<file path="src/rtl/serial_cpu_pkg.sv">
// Shared types and sizes for the bit-serial CPU datapath.
// Holds the word/register-index widths and the serializer state encoding.
package serial_cpu_pkg;

    localparam int WORD_W     = 16;
    localparam int REG_ADDR_W = 3;

    typedef logic [WORD_W-1:0] word_t;

    typedef enum logic [1:0] {
        SER_IDLE,
        SER_SHIFT,
        SER_WB
    } ser_state_t;

    // A 1-bit counter is still needed for a degenerate 1-bit word.
    function automatic int cnt_width(input int w);
        return (w > 1) ? $clog2(w) : 1;
    endfunction

endpackage

</file>
<file path="src/rtl/reg_serializer_if.sv">
// Register-file side and serial-ALU side signals of the operand serializer.
// The master modport is the requester/ALU side, the slave modport is the serializer.
interface reg_serializer_if
    import serial_cpu_pkg::*;
#(
    parameter int WIDTH  = WORD_W,
    parameter int ADDR_W = REG_ADDR_W
);

    logic              start;
    logic [WIDTH-1:0]  rs1_data;
    logic [WIDTH-1:0]  rs2_data;
    logic [ADDR_W-1:0] rd_in;
    logic              res_bit;

    logic              busy;
    logic              a_bit;
    logic              b_bit;
    logic              first_bit;
    logic              last_bit;
    logic              wb_en;
    logic [ADDR_W-1:0] wb_rd;
    logic [WIDTH-1:0]  wb_data;
    logic              done;

    modport master (
        output start,
        output rs1_data,
        output rs2_data,
        output rd_in,
        output res_bit,
        input  busy,
        input  a_bit,
        input  b_bit,
        input  first_bit,
        input  last_bit,
        input  wb_en,
        input  wb_rd,
        input  wb_data,
        input  done
    );

    modport slave (
        input  start,
        input  rs1_data,
        input  rs2_data,
        input  rd_in,
        input  res_bit,
        output busy,
        output a_bit,
        output b_bit,
        output first_bit,
        output last_bit,
        output wb_en,
        output wb_rd,
        output wb_data,
        output done
    );

endinterface

</file>
<file path="src/rtl/shift_reg16.sv">
// Generic shift-right register: parallel load, serial in at MSB, serial out at LSB.
// Load takes priority over shift.
module shift_reg16 #(
    parameter int WIDTH = 16
) (
    input  logic             clk,
    input  logic             rst,
    input  logic             load_i,
    input  logic             shift_i,
    input  logic             ser_i,
    input  logic [WIDTH-1:0] par_i,
    output logic             ser_o,
    output logic [WIDTH-1:0] par_o
);

    logic [WIDTH-1:0] data_q;
    logic [WIDTH-1:0] data_d;

    always_comb begin
        data_d = data_q;
        if (load_i) begin
            data_d = par_i;
        end else if (shift_i) begin
            data_d = {ser_i, data_q[WIDTH-1:1]};
        end
    end

    always_ff @(posedge clk or posedge rst) begin
        if (rst) begin
            data_q <= '0;
        end else begin
            data_q <= data_d;
        end
    end

    assign ser_o = data_q[0];
    assign par_o = data_q;

endmodule

</file>
<file path="src/rtl/reg_serializer.sv">
// Bit-serial operand streamer: captures two operands, streams them LSB-first to the
// serial ALU while collecting result bits, then issues a single register-file write.
module reg_serializer
    import serial_cpu_pkg::*;
#(
    parameter int WIDTH  = WORD_W,
    parameter int ADDR_W = REG_ADDR_W
) (
    input logic             clk,
    input logic             rst,
    reg_serializer_if.slave bus
);

    localparam int                CNT_W    = cnt_width(WIDTH);
    localparam logic [CNT_W-1:0] CNT_LAST = CNT_W'(WIDTH - 1);

    ser_state_t        state_q;
    ser_state_t        state_d;
    logic [CNT_W-1:0]  cnt_q;
    logic [CNT_W-1:0]  cnt_d;
    logic [ADDR_W-1:0] rd_q;
    logic [ADDR_W-1:0] rd_d;
    logic [WIDTH-1:0]  wb_data_q;
    logic [WIDTH-1:0]  wb_data_d;

    logic              accept;
    logic              in_shift;
    logic              a_ser;
    logic              b_ser;
    logic [WIDTH-1:0]  res_par;
    logic [WIDTH-1:0]  a_par_unused;
    logic [WIDTH-1:0]  b_par_unused;
    logic              res_ser_unused;

    shift_reg16 #(.WIDTH(WIDTH)) u_sr_a (
        .clk     (clk),
        .rst     (rst),
        .load_i  (accept),
        .shift_i (in_shift),
        .ser_i   (1'b0),
        .par_i   (bus.rs1_data),
        .ser_o   (a_ser),
        .par_o   (a_par_unused)
    );

    shift_reg16 #(.WIDTH(WIDTH)) u_sr_b (
        .clk     (clk),
        .rst     (rst),
        .load_i  (accept),
        .shift_i (in_shift),
        .ser_i   (1'b0),
        .par_i   (bus.rs2_data),
        .ser_o   (b_ser),
        .par_o   (b_par_unused)
    );

    // Result collector: a full WIDTH-bit shift overwrites every bit, so no clear on accept.
    shift_reg16 #(.WIDTH(WIDTH)) u_sr_res (
        .clk     (clk),
        .rst     (rst),
        .load_i  (1'b0),
        .shift_i (in_shift),
        .ser_i   (bus.res_bit),
        .par_i   ('0),
        .ser_o   (res_ser_unused),
        .par_o   (res_par)
    );

    always_comb begin
        state_d   = state_q;
        cnt_d     = cnt_q;
        rd_d      = rd_q;
        wb_data_d = wb_data_q;
        accept    = 1'b0;
        in_shift  = 1'b0;

        unique case (state_q)
            SER_IDLE: begin
                if (bus.start) begin
                    accept  = 1'b1;
                    rd_d    = bus.rd_in;
                    cnt_d   = '0;
                    state_d = SER_SHIFT;
                end
            end
            SER_SHIFT: begin
                in_shift = 1'b1;
                if (cnt_q == CNT_LAST) begin
                    // Capture the final word including the bit arriving this cycle,
                    // so wb_data stays frozen while the next operation shifts.
                    wb_data_d = {bus.res_bit, res_par[WIDTH-1:1]};
                    state_d   = SER_WB;
                end else begin
                    cnt_d = cnt_q + 1'b1;
                end
            end
            SER_WB: begin
                state_d = SER_IDLE;
            end
            default: begin
                state_d = SER_IDLE;
            end
        endcase
    end

    always_ff @(posedge clk or posedge rst) begin
        if (rst) begin
            state_q   <= SER_IDLE;
            cnt_q     <= '0;
            rd_q      <= '0;
            wb_data_q <= '0;
        end else begin
            state_q   <= state_d;
            cnt_q     <= cnt_d;
            rd_q      <= rd_d;
            wb_data_q <= wb_data_d;
        end
    end

    assign bus.busy      = (state_q != SER_IDLE);
    assign bus.a_bit     = (state_q == SER_SHIFT) & a_ser;
    assign bus.b_bit     = (state_q == SER_SHIFT) & b_ser;
    assign bus.first_bit = (state_q == SER_SHIFT) && (cnt_q == '0);
    assign bus.last_bit  = (state_q == SER_SHIFT) && (cnt_q == CNT_LAST);
    assign bus.wb_en     = (state_q == SER_WB);
    assign bus.done      = (state_q == SER_WB);
    assign bus.wb_rd     = rd_q;
    assign bus.wb_data   = wb_data_q;

endmodule

</file>
<file path="src/flat_wrapper.sv">
// flat-port wrapper written by rule: the top's interface ports become plain ports
module reg_serializer_flat import serial_cpu_pkg::*;
#(
    parameter int WIDTH  = WORD_W,
    parameter int ADDR_W = REG_ADDR_W
)
  (clk, rst, bus_start, bus_rs1_data, bus_rs2_data, bus_rd_in, bus_res_bit, bus_busy, bus_a_bit, bus_b_bit, bus_first_bit, bus_last_bit, bus_wb_en, bus_wb_rd, bus_wb_data, bus_done);
  reg_serializer_if #(.WIDTH(WIDTH), .ADDR_W(ADDR_W)) bus_i ();
  input logic clk;
  input logic rst;
  input wire logic [$bits(bus_i.start)-1:0] bus_start;
  input wire logic [$bits(bus_i.rs1_data)-1:0] bus_rs1_data;
  input wire logic [$bits(bus_i.rs2_data)-1:0] bus_rs2_data;
  input wire logic [$bits(bus_i.rd_in)-1:0] bus_rd_in;
  input wire logic [$bits(bus_i.res_bit)-1:0] bus_res_bit;
  output wire logic [$bits(bus_i.busy)-1:0] bus_busy;
  output wire logic [$bits(bus_i.a_bit)-1:0] bus_a_bit;
  output wire logic [$bits(bus_i.b_bit)-1:0] bus_b_bit;
  output wire logic [$bits(bus_i.first_bit)-1:0] bus_first_bit;
  output wire logic [$bits(bus_i.last_bit)-1:0] bus_last_bit;
  output wire logic [$bits(bus_i.wb_en)-1:0] bus_wb_en;
  output wire logic [$bits(bus_i.wb_rd)-1:0] bus_wb_rd;
  output wire logic [$bits(bus_i.wb_data)-1:0] bus_wb_data;
  output wire logic [$bits(bus_i.done)-1:0] bus_done;
  assign bus_i.start = bus_start;
  assign bus_i.rs1_data = bus_rs1_data;
  assign bus_i.rs2_data = bus_rs2_data;
  assign bus_i.rd_in = bus_rd_in;
  assign bus_i.res_bit = bus_res_bit;
  assign bus_busy = bus_i.busy;
  assign bus_a_bit = bus_i.a_bit;
  assign bus_b_bit = bus_i.b_bit;
  assign bus_first_bit = bus_i.first_bit;
  assign bus_last_bit = bus_i.last_bit;
  assign bus_wb_en = bus_i.wb_en;
  assign bus_wb_rd = bus_i.wb_rd;
  assign bus_wb_data = bus_i.wb_data;
  assign bus_done = bus_i.done;
  reg_serializer #(.WIDTH(WIDTH), .ADDR_W(ADDR_W)) u_core (.clk(clk), .rst(rst), .bus(bus_i));
endmodule
</file>
<file path="config.mk">
export PLATFORM = asap7
export DESIGN_NAME = reg_serializer_flat
export DESIGN_NICKNAME = d
export VERILOG_FILES = /design/src/rtl/serial_cpu_pkg.sv /design/src/rtl/reg_serializer_if.sv /design/src/rtl/shift_reg16.sv /design/src/rtl/reg_serializer.sv /design/src/flat_wrapper.sv
export SDC_FILE = /design/constraint.sdc
export NUM_CORES = 1
export LEC_CHECK = 0
export BUFFER_PORTS_ARGS = -buffer_cell BUFx2_ASAP7_75t_R
export CAP_MARGIN = 10
export CELL_PAD_IN_SITES_DETAIL_PLACEMENT = 1
export CELL_PAD_IN_SITES_GLOBAL_PLACEMENT = 1
export CORE_MARGIN = 1.2
export CORE_UTILIZATION = 45
export CORNER = BC
export DETAILED_ROUTE_END_ITERATION = 10
export GPL_ROUTABILITY_DRIVEN = 0
export GPL_TIMING_DRIVEN = 0
export HOLD_SLACK_MARGIN = 3.0
export PLACE_DENSITY_LB_ADDON = 0.1
export SYNTH_ARGS = -nofsm -noshare
export SYNTH_HDL_FRONTEND = slang
export SYNTH_SLANG_ARGS = --single-unit
</file>
<file path="constraint.sdc">
# times in ps, capacitances in fF
create_clock -name clk -period 200 [get_ports clk]
set_input_delay 40 -clock clk [delete_from_list [all_inputs] [get_ports clk]]
set_output_delay 40 -clock clk [all_outputs]
set_load 1 [all_outputs]
</file>
# ---- Word level (Yosys, flattened, before mapping)
# Cells that the tools add are included.
dict set report classes {
  n_mux 13
  eq_ne 6
  reduce_logical 11
  n_addsub 1
  bitwise 2
}
# operator n
set op_table {}
lappend op_table {{2-to-1 mux 16 bit} 4}
lappend op_table {{2-to-1 mux 4 bit} 2}
lappend op_table {{case mux 4 bit (2 select lines)} 1}
lappend op_table {{inequality test 2 bit (second input constant)} 3}
lappend op_table {{AND reduction 2 bit} 3}
lappend op_table {{nonzero test 2 bit} 3}
lappend op_table {{adder 4 x 1 -> 4 bit (second input constant)} 1}
lappend op_table {{== test 4 bit (second input constant)} 1}
lappend op_table {{zero test 4 bit} 1}
lappend op_table {{2-to-1 mux 2 bit} 2}
lappend op_table {{case mux 2 bit (2 select lines)} 1}
lappend op_table {{2-to-1 mux 1 bit} 3}
lappend op_table {{AND reduction 3 bit} 1}
lappend op_table {{AND 1 bit} 2}
lappend op_table {{== test 2 x 1 -> 1 bit (second input constant)} 1}
lappend op_table {{== test 2 bit (second input constant)} 1}
lappend op_table {{logical AND 1 bit} 2}
lappend op_table {{zero test 2 bit} 1}
dict set report totals {
  word_cells 40
  input_bits 39
  out_inout_bits 26
  reg_bits 73
}

# ---- Depth between registers and ports, before layout
# Gate-level depths: netlist (run 1).
dict set report logic_depth {
  word_depth 4
  mapped_depth 7
  mapped_depth_nobuf 4
}

# ---- Modules after synthesis
# From an unflattened synthesis (run 1), not the netlist that was laid out.
dict set report hier_totals {
  hier_cells 400
  hier_area_um2 56.877
}
# module seq_area_each_um2 area_each_um2 cells_each instances
set modules_own_cells {}
lappend modules_own_cells {shift_reg16 6.065 12.408 90 3}
lappend modules_own_cells {reg_serializer 9.477 19.654 130 1}

# ---- Worst setup path before layout (run 1)
# OpenSTA, ideal clock, no wires.
dict set report synth_path {
  kind {register to register}
  from {reg u_core.cnt_q[1]}
  to {reg u_core.wb_data_q[0], in the netlist u_core.bus.wb_data[0]}
  setup_time_ps 14.6
  slack_ps 15.5
  required_time_ps 185.4
  arrival_time_ps 169.8
  n_path_buf 2
  period_less_slack_ps 184.5
  stages_incl_launch_ff 7
  path_cell_list {DFFASRHQNx1 > OR4x1 > BUFx6f > OR3x2 > INVx4 > BUFx12f > OA21x2}
}
dict set report synth_via {
  elab_chain_cells 2
}
# element line
set synth_lines {}
lappend synth_lines {{start, declared} reg_serializer.sv:19} ;# logic [CNT_W-1:0] cnt_q;
lappend synth_lines {{start signal, assigned} reg_serializer.sv:114} ;# cnt_q <= cnt_d;
lappend synth_lines {{== test 4 bit} reg_serializer.sv:88} ;# if (cnt_q == CNT_LAST) begin
lappend synth_lines {{AND reduction 2 bit (no line)} n/a}
lappend synth_lines {{end signal, assigned} reg_serializer.sv:116} ;# wb_data_q <= wb_data_d;
lappend synth_lines {{end, declared} reg_serializer.sv:23} ;# logic [WIDTH-1:0] wb_data_q;
# No other way between the ends.
# A chain may end at the register's enable or synchronous reset.

# ---- Worst setup path in the final report (run 1)
dict set report layout_path {
  from {reg u_core.cnt_q[1]}
  to {out bus_last_bit}
}
dict set report layout_via {
  elab_chain_cells 2
}
# element line
set layout_lines {}
lappend layout_lines {{== test 4 bit} reg_serializer.sv:124} ;# assign bus.last_bit = (state_q == SER_SHIFT) && (cnt_q == CNT_LAST);
lappend layout_lines {{logical AND 1 bit} reg_serializer.sv:124}
lappend layout_lines {{end, declared} flat_wrapper.sv:20} ;# output wire logic [$bits(bus_i.last_bit)-1:0] bus_last_bit;
# No other way between the ends.

==> results of run 1 <==
[routing by layer]
metal / up-vias / track usage, % / wire, µm
M1: 1413 / - / -
M2: 2125 / 19.7 / 438
M3: 234 / 16.2 / 571
M4: 54 / 2.08 / 96
M5: 2 / 3.68 / 52
M6: 0 / 0 / 0
M7: - / 0 / 0
[power groups by stage]
stage               registers, µW  clock network [µW]  logic [µW]
CTS                          1000                 388        1260
floorplan                    1010                   0         941
global route                 1010                 405        1410
global placement             1020                   0        1140
finish                       1000                 386        1340
detailed placement           1020                   0        1160
[worst register-to-register path, delay by kind of cell, from the launching register on]
family | cells | stage delay [ps]
flops | 1 | 45
buf+inv | 6 | 94
compound gates | 2 | 41
[per-stage QoR]
step	std cells	total power, µW
after floorplan	403	1950
after global placement	543	2160
after detailed placement	544	2180
after CTS	578	2660
after global routing	590	2830
final	590	2730
[logic make-up (layout without fill, tap and decap cells)]
kind of cell / count (synthesis) / after routing / share of synthesized area (%)
AO/OA/AOI/OAI: 104 / 104 / 21.9
buffers and inverters: 102 / 213 / 12.2
flip-flops: 72 / 72 / 55.0
AND/OR/NAND/NOR: 52 / 52 / 10.5
other: 1 / 72 / 0.0882
XOR/XNOR: 1 / 1 / 0.323
[worst max path at each step]
stage	start	to	slack (ps)	depth (start not counted)
6_report	u_core.cnt_q[1]$_DFFE_PP0P_	bus_last_bit	-23	4
5_1_grt	u_core.cnt_q[3]$_DFFE_PP0P_	bus_last_bit	-29	4
4_1_cts	u_core.cnt_q[1]$_DFFE_PP0P_	bus_last_bit	-40	5
3_5_place_dp	u_core.cnt_q[1]$_DFFE_PP0P_	bus_last_bit	2	5
3_3_place_gp	rst	u_core.u_sr_a.par_o[4]$_DFFE_PP0P_	-19	2
2_1_floorplan	u_core.cnt_q[1]$_DFFE_PP0P_	u_core.bus.wb_data[0]$_DFFE_PP0P_	16	6
[sequential cells by signal, indices dropped and copies added, names as in the netlist]
name                   cells
u_core.bus.wb_data        16
u_core.u_sr_a.par_o       16
u_core.u_sr_b.par_o       16
u_core.u_sr_res.par_o     15
u_core.cnt_q               4
u_core.bus.wb_rd           3
u_core.state_q             2
[layout make-up]
cell class | instances | area share [%]
tap | 76 | 3.39
buffer | 25 | 3.95
multi-input combinational | 157 | 25.5
timing repair buffer | 99 | 12.6
inverter | 74 | 5.26
clock buffer | 14 | 2.52
tie | 72 | 4.82
sequential | 72 | 41.8
clock inverter | 1 | 0.112
[timing repair]
| item | CTS | global route |
|---|---|---|
| hold buffers | 2 | 0 |
| pin swaps | 3 | 4 |
| setup endpoints to repair | 7 | 18 |
| hold endpoints to repair | 2 | 0 |
| gates resized for setup | 34 | 6 |
| cloned | 0 | 0 |
| setup buffers | 17 | 15 |
[synth_stat cells, types with 3 or more instances]
cell type / count
INVx1: 73
OR3x1: 13
OR2x2: 3
AO21x1: 32
AO32x1: 32
BUFx2: 19
BUFx6f: 4
DFFASRHQNx1: 72
AOI21x1: 5
OR4x1: 5
OR4x2: 11
OA21x2: 31
NAND2x1: 3
AND3x1: 6
OA211x2: 3
NOR2x1: 3
==> out/results.ini, run 1 <==
[run_status]
status = finished, violations left
violations = negative setup slack

[final_layout]
postLayoutCellArea_um2 = 65.4
mostFrequentLayoutCells = BUFx2, DFFASRHQNx1, TIEHIx1
mostFrequentLayoutCell = BUFx2
nFillCells = 816
layout-drive-gt1-share_pct = 38.9
post-route-util_pct = 61.1
area_growth_pct = 31.8
multi_input_area_um2 = 16.7
fin_nets = 549
regArea_um2 = 27.3
antennaDiodeCount = 0

[min_path]
worstHoldEndpoint = u_core.u_sr_a.par_o[9]$_DFFE_PP0P_
worstHoldPathCells = 3
min_path_type = in2reg
hp-start = bus_rs1_data[9]

[critical_path]
critPathBufInv = 2
crit_arrival_ps = 183
worst-r2r-setup-slack_ps = 7
worstPathCellList = OR4x1 > OR3x2 > INVx2 > BUFx3
cp-start-kind = flip-flop
slowest_delay_ps = 57
rr_endpoint = u_core.u_sr_b.par_o[5]$_DFFE_PP0P_
path_delay_family = simple AND/OR/NAND/NOR gates
worst-setup-path-type = reg2out
required_ps = 160
crit_path_end_kind = output port
slowest_stage = DFFASRHQNx1
worst_r2r_path_depth = 8
path_max_fanout = 5
r2r-start = u_core.state_q[1]$_DFFE_PP0P_

[power_and_ir_drop]
power_frac_comb_pct = 49.2
power_frac_seq_pct = 36.7
clkPwrFrac_pct = 14.1
switching_share_pct = 33.0
leakage_uw = 0.0327
ir_drop_uv = 12100
p_sw_uw = 901
p_int_uw = 1830
powerDensity_nw_per_um2 = 41700

[synth]
netlist_top_cells_area = DFFASRHQNx1, AO32x1, INVx1
yosysTopAreaCell = DFFASRHQNx1
synth.distinct_cells = 28
async_reset_ff_share_pct = 100
netlist.area_leader.share_pct = 55.0
avgSynthCellArea_um2 = 0.149
synth_flop_cell = DFFASRHQNx1
seq_area_frac_synth_pct = 55.0
ys_ff_latch = 72
yosysWarningCount = 1
netlist_instances = 332
synth_area_um2 = 49.6

[timing]
finalCritPeriodShare_pct = 111
hold_violations = 0
hold-worst-slack_ps = 13.1
finClkSkew_ps = 3.78
tns_ps = -67.1
min_period_ps = 223
max_freq_ghz = 4.49
slew_headroom_pct = 65.6
rsz0062_at_grt = true
worst_slack_ps = -22.8
setup_violations = 6
tightest_slew_ps = 110
slew_violations = 0

[grt]
grt_pass1_wl_mm = 1.81
grt_pass1_vias = 3731
track_usage_pct = 8.42
grt_overflow = 0
grt_max_degree = 41

[cts]
cts.sinks = 72
cts_buffers = 9
tritoncts = done
clk_latency_ps = 47
htreeDepth = 3
clkTransAtPathRegs_ps = 26
clock_path_buffers = 2
cts_root_buf = BUFx2

[detailed_routing]
wl_per_cell_um = 1.96
vias = 3828
dr.pass1.iters = 3
post-route-drc-count = 0
via_per_inst = 6.49
drt_iter0_drc = 86
postRouteWirelength_mm = 1.16
ant_nets = 0

[place]
dpl_cell_area_um2 = 59.9
place_ws_ps = 1.61
hpwl_um = 766
portBuffers = 64

[floorplan]
start_util_pct = 46.4
rows = 38
die-area_um2 = 166
io_pins = 65
coreArea_um2 = 107
die_x_um = 12.9
die_y_um = 12.9

[run]
cap_violations = 0

No activity file was read; power rests on OpenSTA's default activity.
==> run 2: changes to the inputs <==
--- a/config.mk
+++ b/config.mk
@@ -10,7 +10,7 @@
 export CELL_PAD_IN_SITES_DETAIL_PLACEMENT = 1
 export CELL_PAD_IN_SITES_GLOBAL_PLACEMENT = 1
 export CORE_MARGIN = 1.2
-export CORE_UTILIZATION = 45
+export CORE_UTILIZATION = 46
 export CORNER = BC
 export DETAILED_ROUTE_END_ITERATION = 10
 export GPL_ROUTABILITY_DRIVEN = 0
==> run 2 against run 1 <==
  * Utilization is 1.8 points higher
  * Clock-buffer cell count is 1 lower
  * Via count is 1.1% lower
  * Largest cell class unchanged
  * Critical path depth is 1 higher
  * Combinational power hardly changed
  * Sequential power hardly changed
  * First-iteration DRC count is 47% higher
  * Largest power group unchanged
  * The run still ends with negative setup slack unresolved
  * Power is 1.4% lower
==> out/results.ini, run 2 (same netlist as run 1, synthesis figures left out) <==
[run_status]
status = finished, violations left
violations = negative setup slack

[critical_path]
worst_r2r_path_depth = 7
required_ps = 160
crit_arrival_ps = 179
rr_endpoint = u_core.u_sr_a.par_o[0]$_DFFE_PP0P_
path_max_fanout = 4
r2r-start = u_core.state_q[1]$_DFFE_PP0P_
cp-start-kind = flip-flop
worst-r2r-setup-slack_ps = 3
crit_path_end_kind = output port
worst-setup-path-type = reg2out

[floorplan]
io_pins = 65
start_util_pct = 48.1
die-area_um2 = 163
die_y_um = 12.8
die_x_um = 12.8
coreArea_um2 = 103
rows = 37

[detailed_routing]
dr_wl_m3_um = 566
postRouteWirelength_mm = 1.14
ant_nets = 0
m4_length_um = 75
vias = 3787
post-route-drc-count = 0
wl_m2_um = 448
dr.pass1.iters = 4
wl_per_cell_um = 1.97
via_per_inst = 6.52
drt_iter0_drc = 126

[final_layout]
fin_nets = 541
area_growth_pct = 30.7
mostFrequentLayoutCell = BUFx2
mostFrequentLayoutCells = BUFx2, DFFASRHQNx1, TIEHIx1
nFillCells = 782
postLayoutCellArea_um2 = 64.8
layout.cells.non_filler = 581
layout-drive-gt1-share_pct = 37.9
antennaDiodeCount = 0

[timing]
worst_slack_ps = -18.9
max_freq_ghz = 4.57
hold_violations = 0
min_period_ps = 219
hold-worst-slack_ps = 11.4
tightest_slew_ps = 131
slew_headroom_pct = 58.9
slew_violations = 0
finClkSkew_ps = 5.45
rsz0062_at_grt = true
finalCritPeriodShare_pct = 109
setup_violations = 7

[cts]
cts.sinks = 72
tritoncts = done
clkTransAtPathRegs_ps = 30
cts_buffers = 9
clk_latency_ps = 49
htreeDepth = 3
clock_path_buffers = 2
cts_root_buf = BUFx2

[min_path]
worstHoldEndpoint = u_core.u_sr_a.par_o[9]$_DFFE_PP0P_
hp-start = bus_rs1_data[9]
worstHoldPathCells = 3
min_path_type = in2reg

[grt]
grt_pass1_vias = 3749
grt_max_degree = 38
grt_pass1_wl_mm = 1.84
grt_overflow = 0
track_usage_pct = 8.76

[power_and_ir_drop]
leakage_uw = 0.0326
ir_drop_uv = 12300
powerDensity_nw_per_um2 = 41500

[place]
dpl_cell_area_um2 = 59.9
place_ws_ps = 1.87
portBuffers = 64
dp_cells = 542
hpwl_um = 786

[run]
cap_violations = 0

==> run 2: cell types whose count changed in the layout (fill, tap and decap cells not counted), sizes merged <==
cell	previous run	this run
BUF	138	129
INV	75	77
==> run 2: critical path, stage by stage, from the launching register on <==
cell	delay [ps]
DFFASRHQNx1	46
BUFx10	19
BUFx6f	13
AND2x4	14
AND5x2	23
BUFx3	13
==> run 2: routing by layer <==
layer | up-vias | track usage [%] | part of all wire, %
M6 | 0 | 0 | 0
M1 | 1399 | - | -
M7 | - | 0 | 0
M2 | 2124 | 19.8 | 39
M4 | 52 | 1.86 | 6.6
M5 | 0 | 3.76 | 4.6
M3 | 212 | 17.6 | 50
==> run 2: worst max path at each step <==
stage,start,endpoint,cells after the start
floorplan,u_core.cnt_q[1]$_DFFE_PP0P_,u_core.bus.wb_data[0]$_DFFE_PP0P_,6
global placement,rst,u_core.bus.wb_data[10]$_DFFE_PP0P_,2
detailed placement,u_core.cnt_q[1]$_DFFE_PP0P_,bus_last_bit,5
CTS,u_core.cnt_q[0]$_DFFE_PP0P_,bus_last_bit,6
global route,u_core.state_q[1]$_DFFE_PP0P_,bus_first_bit,5
finish,u_core.state_q[1]$_DFFE_PP0P_,bus_first_bit,5
==> run 2: layout make-up <==
class	instances	area, µm²	area share (%)
sequential	72	27.3	42.1
tie	72	3.15	4.86
clock buffer	13	1.53	2.36
buffer	26	2.93	4.52
multi-input combinational	157	16.6	25.6
timing repair buffer	90	7.54	11.6
inverter	74	3.41	5.26
clock inverter	3	0.233	0.360
tap	74	2.16	3.33
==> run 2: repair_timing <==
item                                    CTS  global route
setup buffers                            20             3
pin swaps                                 3             4
endpoints found under the hold margin     2             0
hold buffers                              2             0
gates resized for setup                  34             9
endpoints found under the setup margin   13            37
==> run 2: power breakdown <==
part           total [µW]  switching [µW]  internal, µW
clock network         392             199           192
registers             992            92.5           900
logic                1310             607           698
total                2690             899          1790
==> run 2: metrics by stage <==
stage	setup TNS [ps]	utilization [%]	total power, µW
final	-80.0	62.9	2690
after global routing	-143	62.9	2790
after CTS	-94.2	62.7	2690
after detailed placement	0	58.1	2180
after global placement	-985	57.8	2160
after floorplan	0	-	1950
==> run 3: changes to the inputs <==
--- a/config.mk
+++ b/config.mk
@@ -9,7 +9,7 @@
 export CAP_MARGIN = 10
 export CELL_PAD_IN_SITES_DETAIL_PLACEMENT = 1
 export CELL_PAD_IN_SITES_GLOBAL_PLACEMENT = 1
-export CORE_MARGIN = 1.2
+export CORE_MARGIN = 0.75
 export CORE_UTILIZATION = 46
 export CORNER = BC
 export DETAILED_ROUTE_END_ITERATION = 10
@@ -17,6 +17,7 @@
 export GPL_TIMING_DRIVEN = 0
 export HOLD_SLACK_MARGIN = 3.0
 export PLACE_DENSITY_LB_ADDON = 0.1
+export SKIP_LAST_GASP = 1
 export SYNTH_ARGS = -nofsm -noshare
 export SYNTH_HDL_FRONTEND = slang
 export SYNTH_SLANG_ARGS = --single-unit
==> run 3 against run 2 <==
  * Clock-buffer cell count is 2 higher
  * Die area shrank 14%
  * Critical path type unchanged
  * Register-to-register slack improved by 5 ps
  * Clock power down 5.1%
  * Power fell by 0.58%
  * Global-route usage grew 1.2 points
  * Highest routed layer unchanged
  * The flow still finishes with violations (negative setup slack)
  * Routed wire length is 3.7% lower
  * Critical endpoint unchanged
==> out/results.ini, run 3 (same netlist as run 1, synthesis figures left out) <==
[timing]
finalCritPeriodShare_pct = 107
finClkSkew_ps = 3.63
hold_violations = 0
slew_violations = 0
hold-worst-slack_ps = 13.7
rsz0062_at_grt = true
min_period_ps = 215
tns_ps = -56.1
max_freq_ghz = 4.66
setup_violations = 6
worst_slack_ps = -14.5
slew_headroom_pct = 84.0
tightest_slew_ps = 51.2

[power_and_ir_drop]
leakage_uw = 0.0327
ir_drop_uv = 12500
powerDensity_nw_per_um2 = 41000
finalPower_uw = 2670

[detailed_routing]
drt_iter0_drc = 79
dr.pass1.iters = 4
ant_nets = 0
via_per_inst = 6.43
vias = 3766
wl_per_cell_um = 1.88
post-route-drc-count = 0
postRouteWirelength_mm = 1.10

[cts]
cts_root_buf = BUFx2
htreeDepth = 3
clkTransAtPathRegs_ps = 26
clock_path_buffers = 2
tritoncts = done
cts_buffers = 9
cts.sinks = 72
clk_latency_ps = 46

[min_path]
min_path_type = in2reg

[final_layout]
antennaDiodeCount = 0
mostFrequentLayoutCells = BUFx2, DFFASRHQNx1, TIEHIx1
mostFrequentLayoutCell = BUFx2
layout.cells.non_filler = 586
fin_nets = 544
area_growth_pct = 31.5
post-route-util_pct = 61.3
layout-drive-gt1-share_pct = 38.6
nFillCells = 818

[critical_path]
crit_path_end_kind = output port
required_ps = 160
worst-setup-path-type = reg2out
crit_arrival_ps = 175
path_max_fanout = 4
cp-start-kind = flip-flop

[floorplan]
start_util_pct = 46.6
die_y_um = 11.9
rows = 38
die_x_um = 11.9
coreArea_um2 = 106
die-area_um2 = 141
io_pins = 65

[place]
hpwl_um = 740
portBuffers = 64
dp_cells = 545

[run]
cap_violations = 0

[run_status]
violations = negative setup slack
status = finished, violations left

[grt]
grt_max_degree = 37
grt_overflow = 0
track_usage_pct = 9.95
grt_pass1_vias = 3789
grt_pass1_wl_mm = 1.78

run 3: critical path, stage by stage, from the launching register on:
cell         delay, ps
DFFASRHQNx1         46
BUFx10              20
BUFx6f              13
AND2x4              13
AND5x2              22
BUFx3               13
run 3: routing by layer:
metal / part of all wire, % / routed length, µm / track usage, % / up-vias
M7: 0 / 0 / 0 / -
M6: 0 / 0 / 0 / 0
M5: 3.2 / 35 / 3.45 / 0
M4: 7.3 / 80 / 2.23 / 42
M3: 49 / 540 / 19.8 / 196
M2: 40 / 444 / 23.5 / 2124
M1: - / - / - / 1404
run 3: path summary, 6_finish.rpt:
kind | startpoint | endpoint | slack, ps | cells after the start
max in group asynchronous | rst | u_core.u_sr_res.par_o[15]$_DFFE_PP0P_ | 113 | 6
setup reg to reg | u_core.state_q[1]$_DFFE_PP0P_ | u_core.u_sr_b.par_o[0]$_DFFE_PP0P_ | 8 | 6
setup / recovery | u_core.state_q[1]$_DFFE_PP0P_ | bus_first_bit | -15 | 5
min in group asynchronous | rst | u_core.bus.wb_rd[0]$_DFFE_PP0P_ | 17 | 4
hold reg to reg | u_core.u_sr_res.par_o[12]$_DFFE_PP0P_ | u_core.u_sr_res.par_o[12]$_DFFE_PP0P_ | 40 | 1
hold / removal | bus_rs1_data[3] | u_core.u_sr_a.par_o[3]$_DFFE_PP0P_ | 14 | 3
run 3: what timing repair did:
action | in CTS | in global routing
hold buffers | 2 | 2
pin swaps | 5 | 3
setup buffers | 19 | 4
endpoints found under the hold margin | 7 | 4
setup endpoints to repair | 7 | 18
resized for setup | 30 | 10
run 3: report_power, final:
part / leakage, µW / total, µW / internal [µW] / switching (µW)
sequential: 0.00846 / 995 / 900 / 95.0
combinational: 0.0230 / 1310 / 701 / 607
clock: 0.00126 / 372 / 182 / 189
total: 0.0327 / 2670 / 1780 / 892
run 3: through the flow:
step / setup WS, ps / instance area [µm²]
floorplan: 15.5 / 52.7
global placement: -17.6 / 59.6
detailed placement: 3.72 / 60.2
CTS: -30.0 / 64.6
global route: -22.3 / 65.2
finish: -14.5 / 65.2
run 3: final cells by class:
| type | instances | area (µm²) | area share (%) |
|---|---|---|---|
| Buffer | 26 | 2.80 | 4.29 |
| Clock buffer | 15 | 1.57 | 2.42 |
| Inverter | 74 | 3.44 | 5.28 |
| Clock inverter | 1 | 0.0729 | 0.112 |
| Tap cell | 76 | 2.22 | 3.40 |
| Sequential cell | 72 | 27.3 | 41.9 |
| Timing Repair Buffer | 93 | 7.95 | 12.2 |
| Multi-Input combinational cell | 157 | 16.7 | 25.6 |
| Tie cell | 72 | 3.15 | 4.83 |
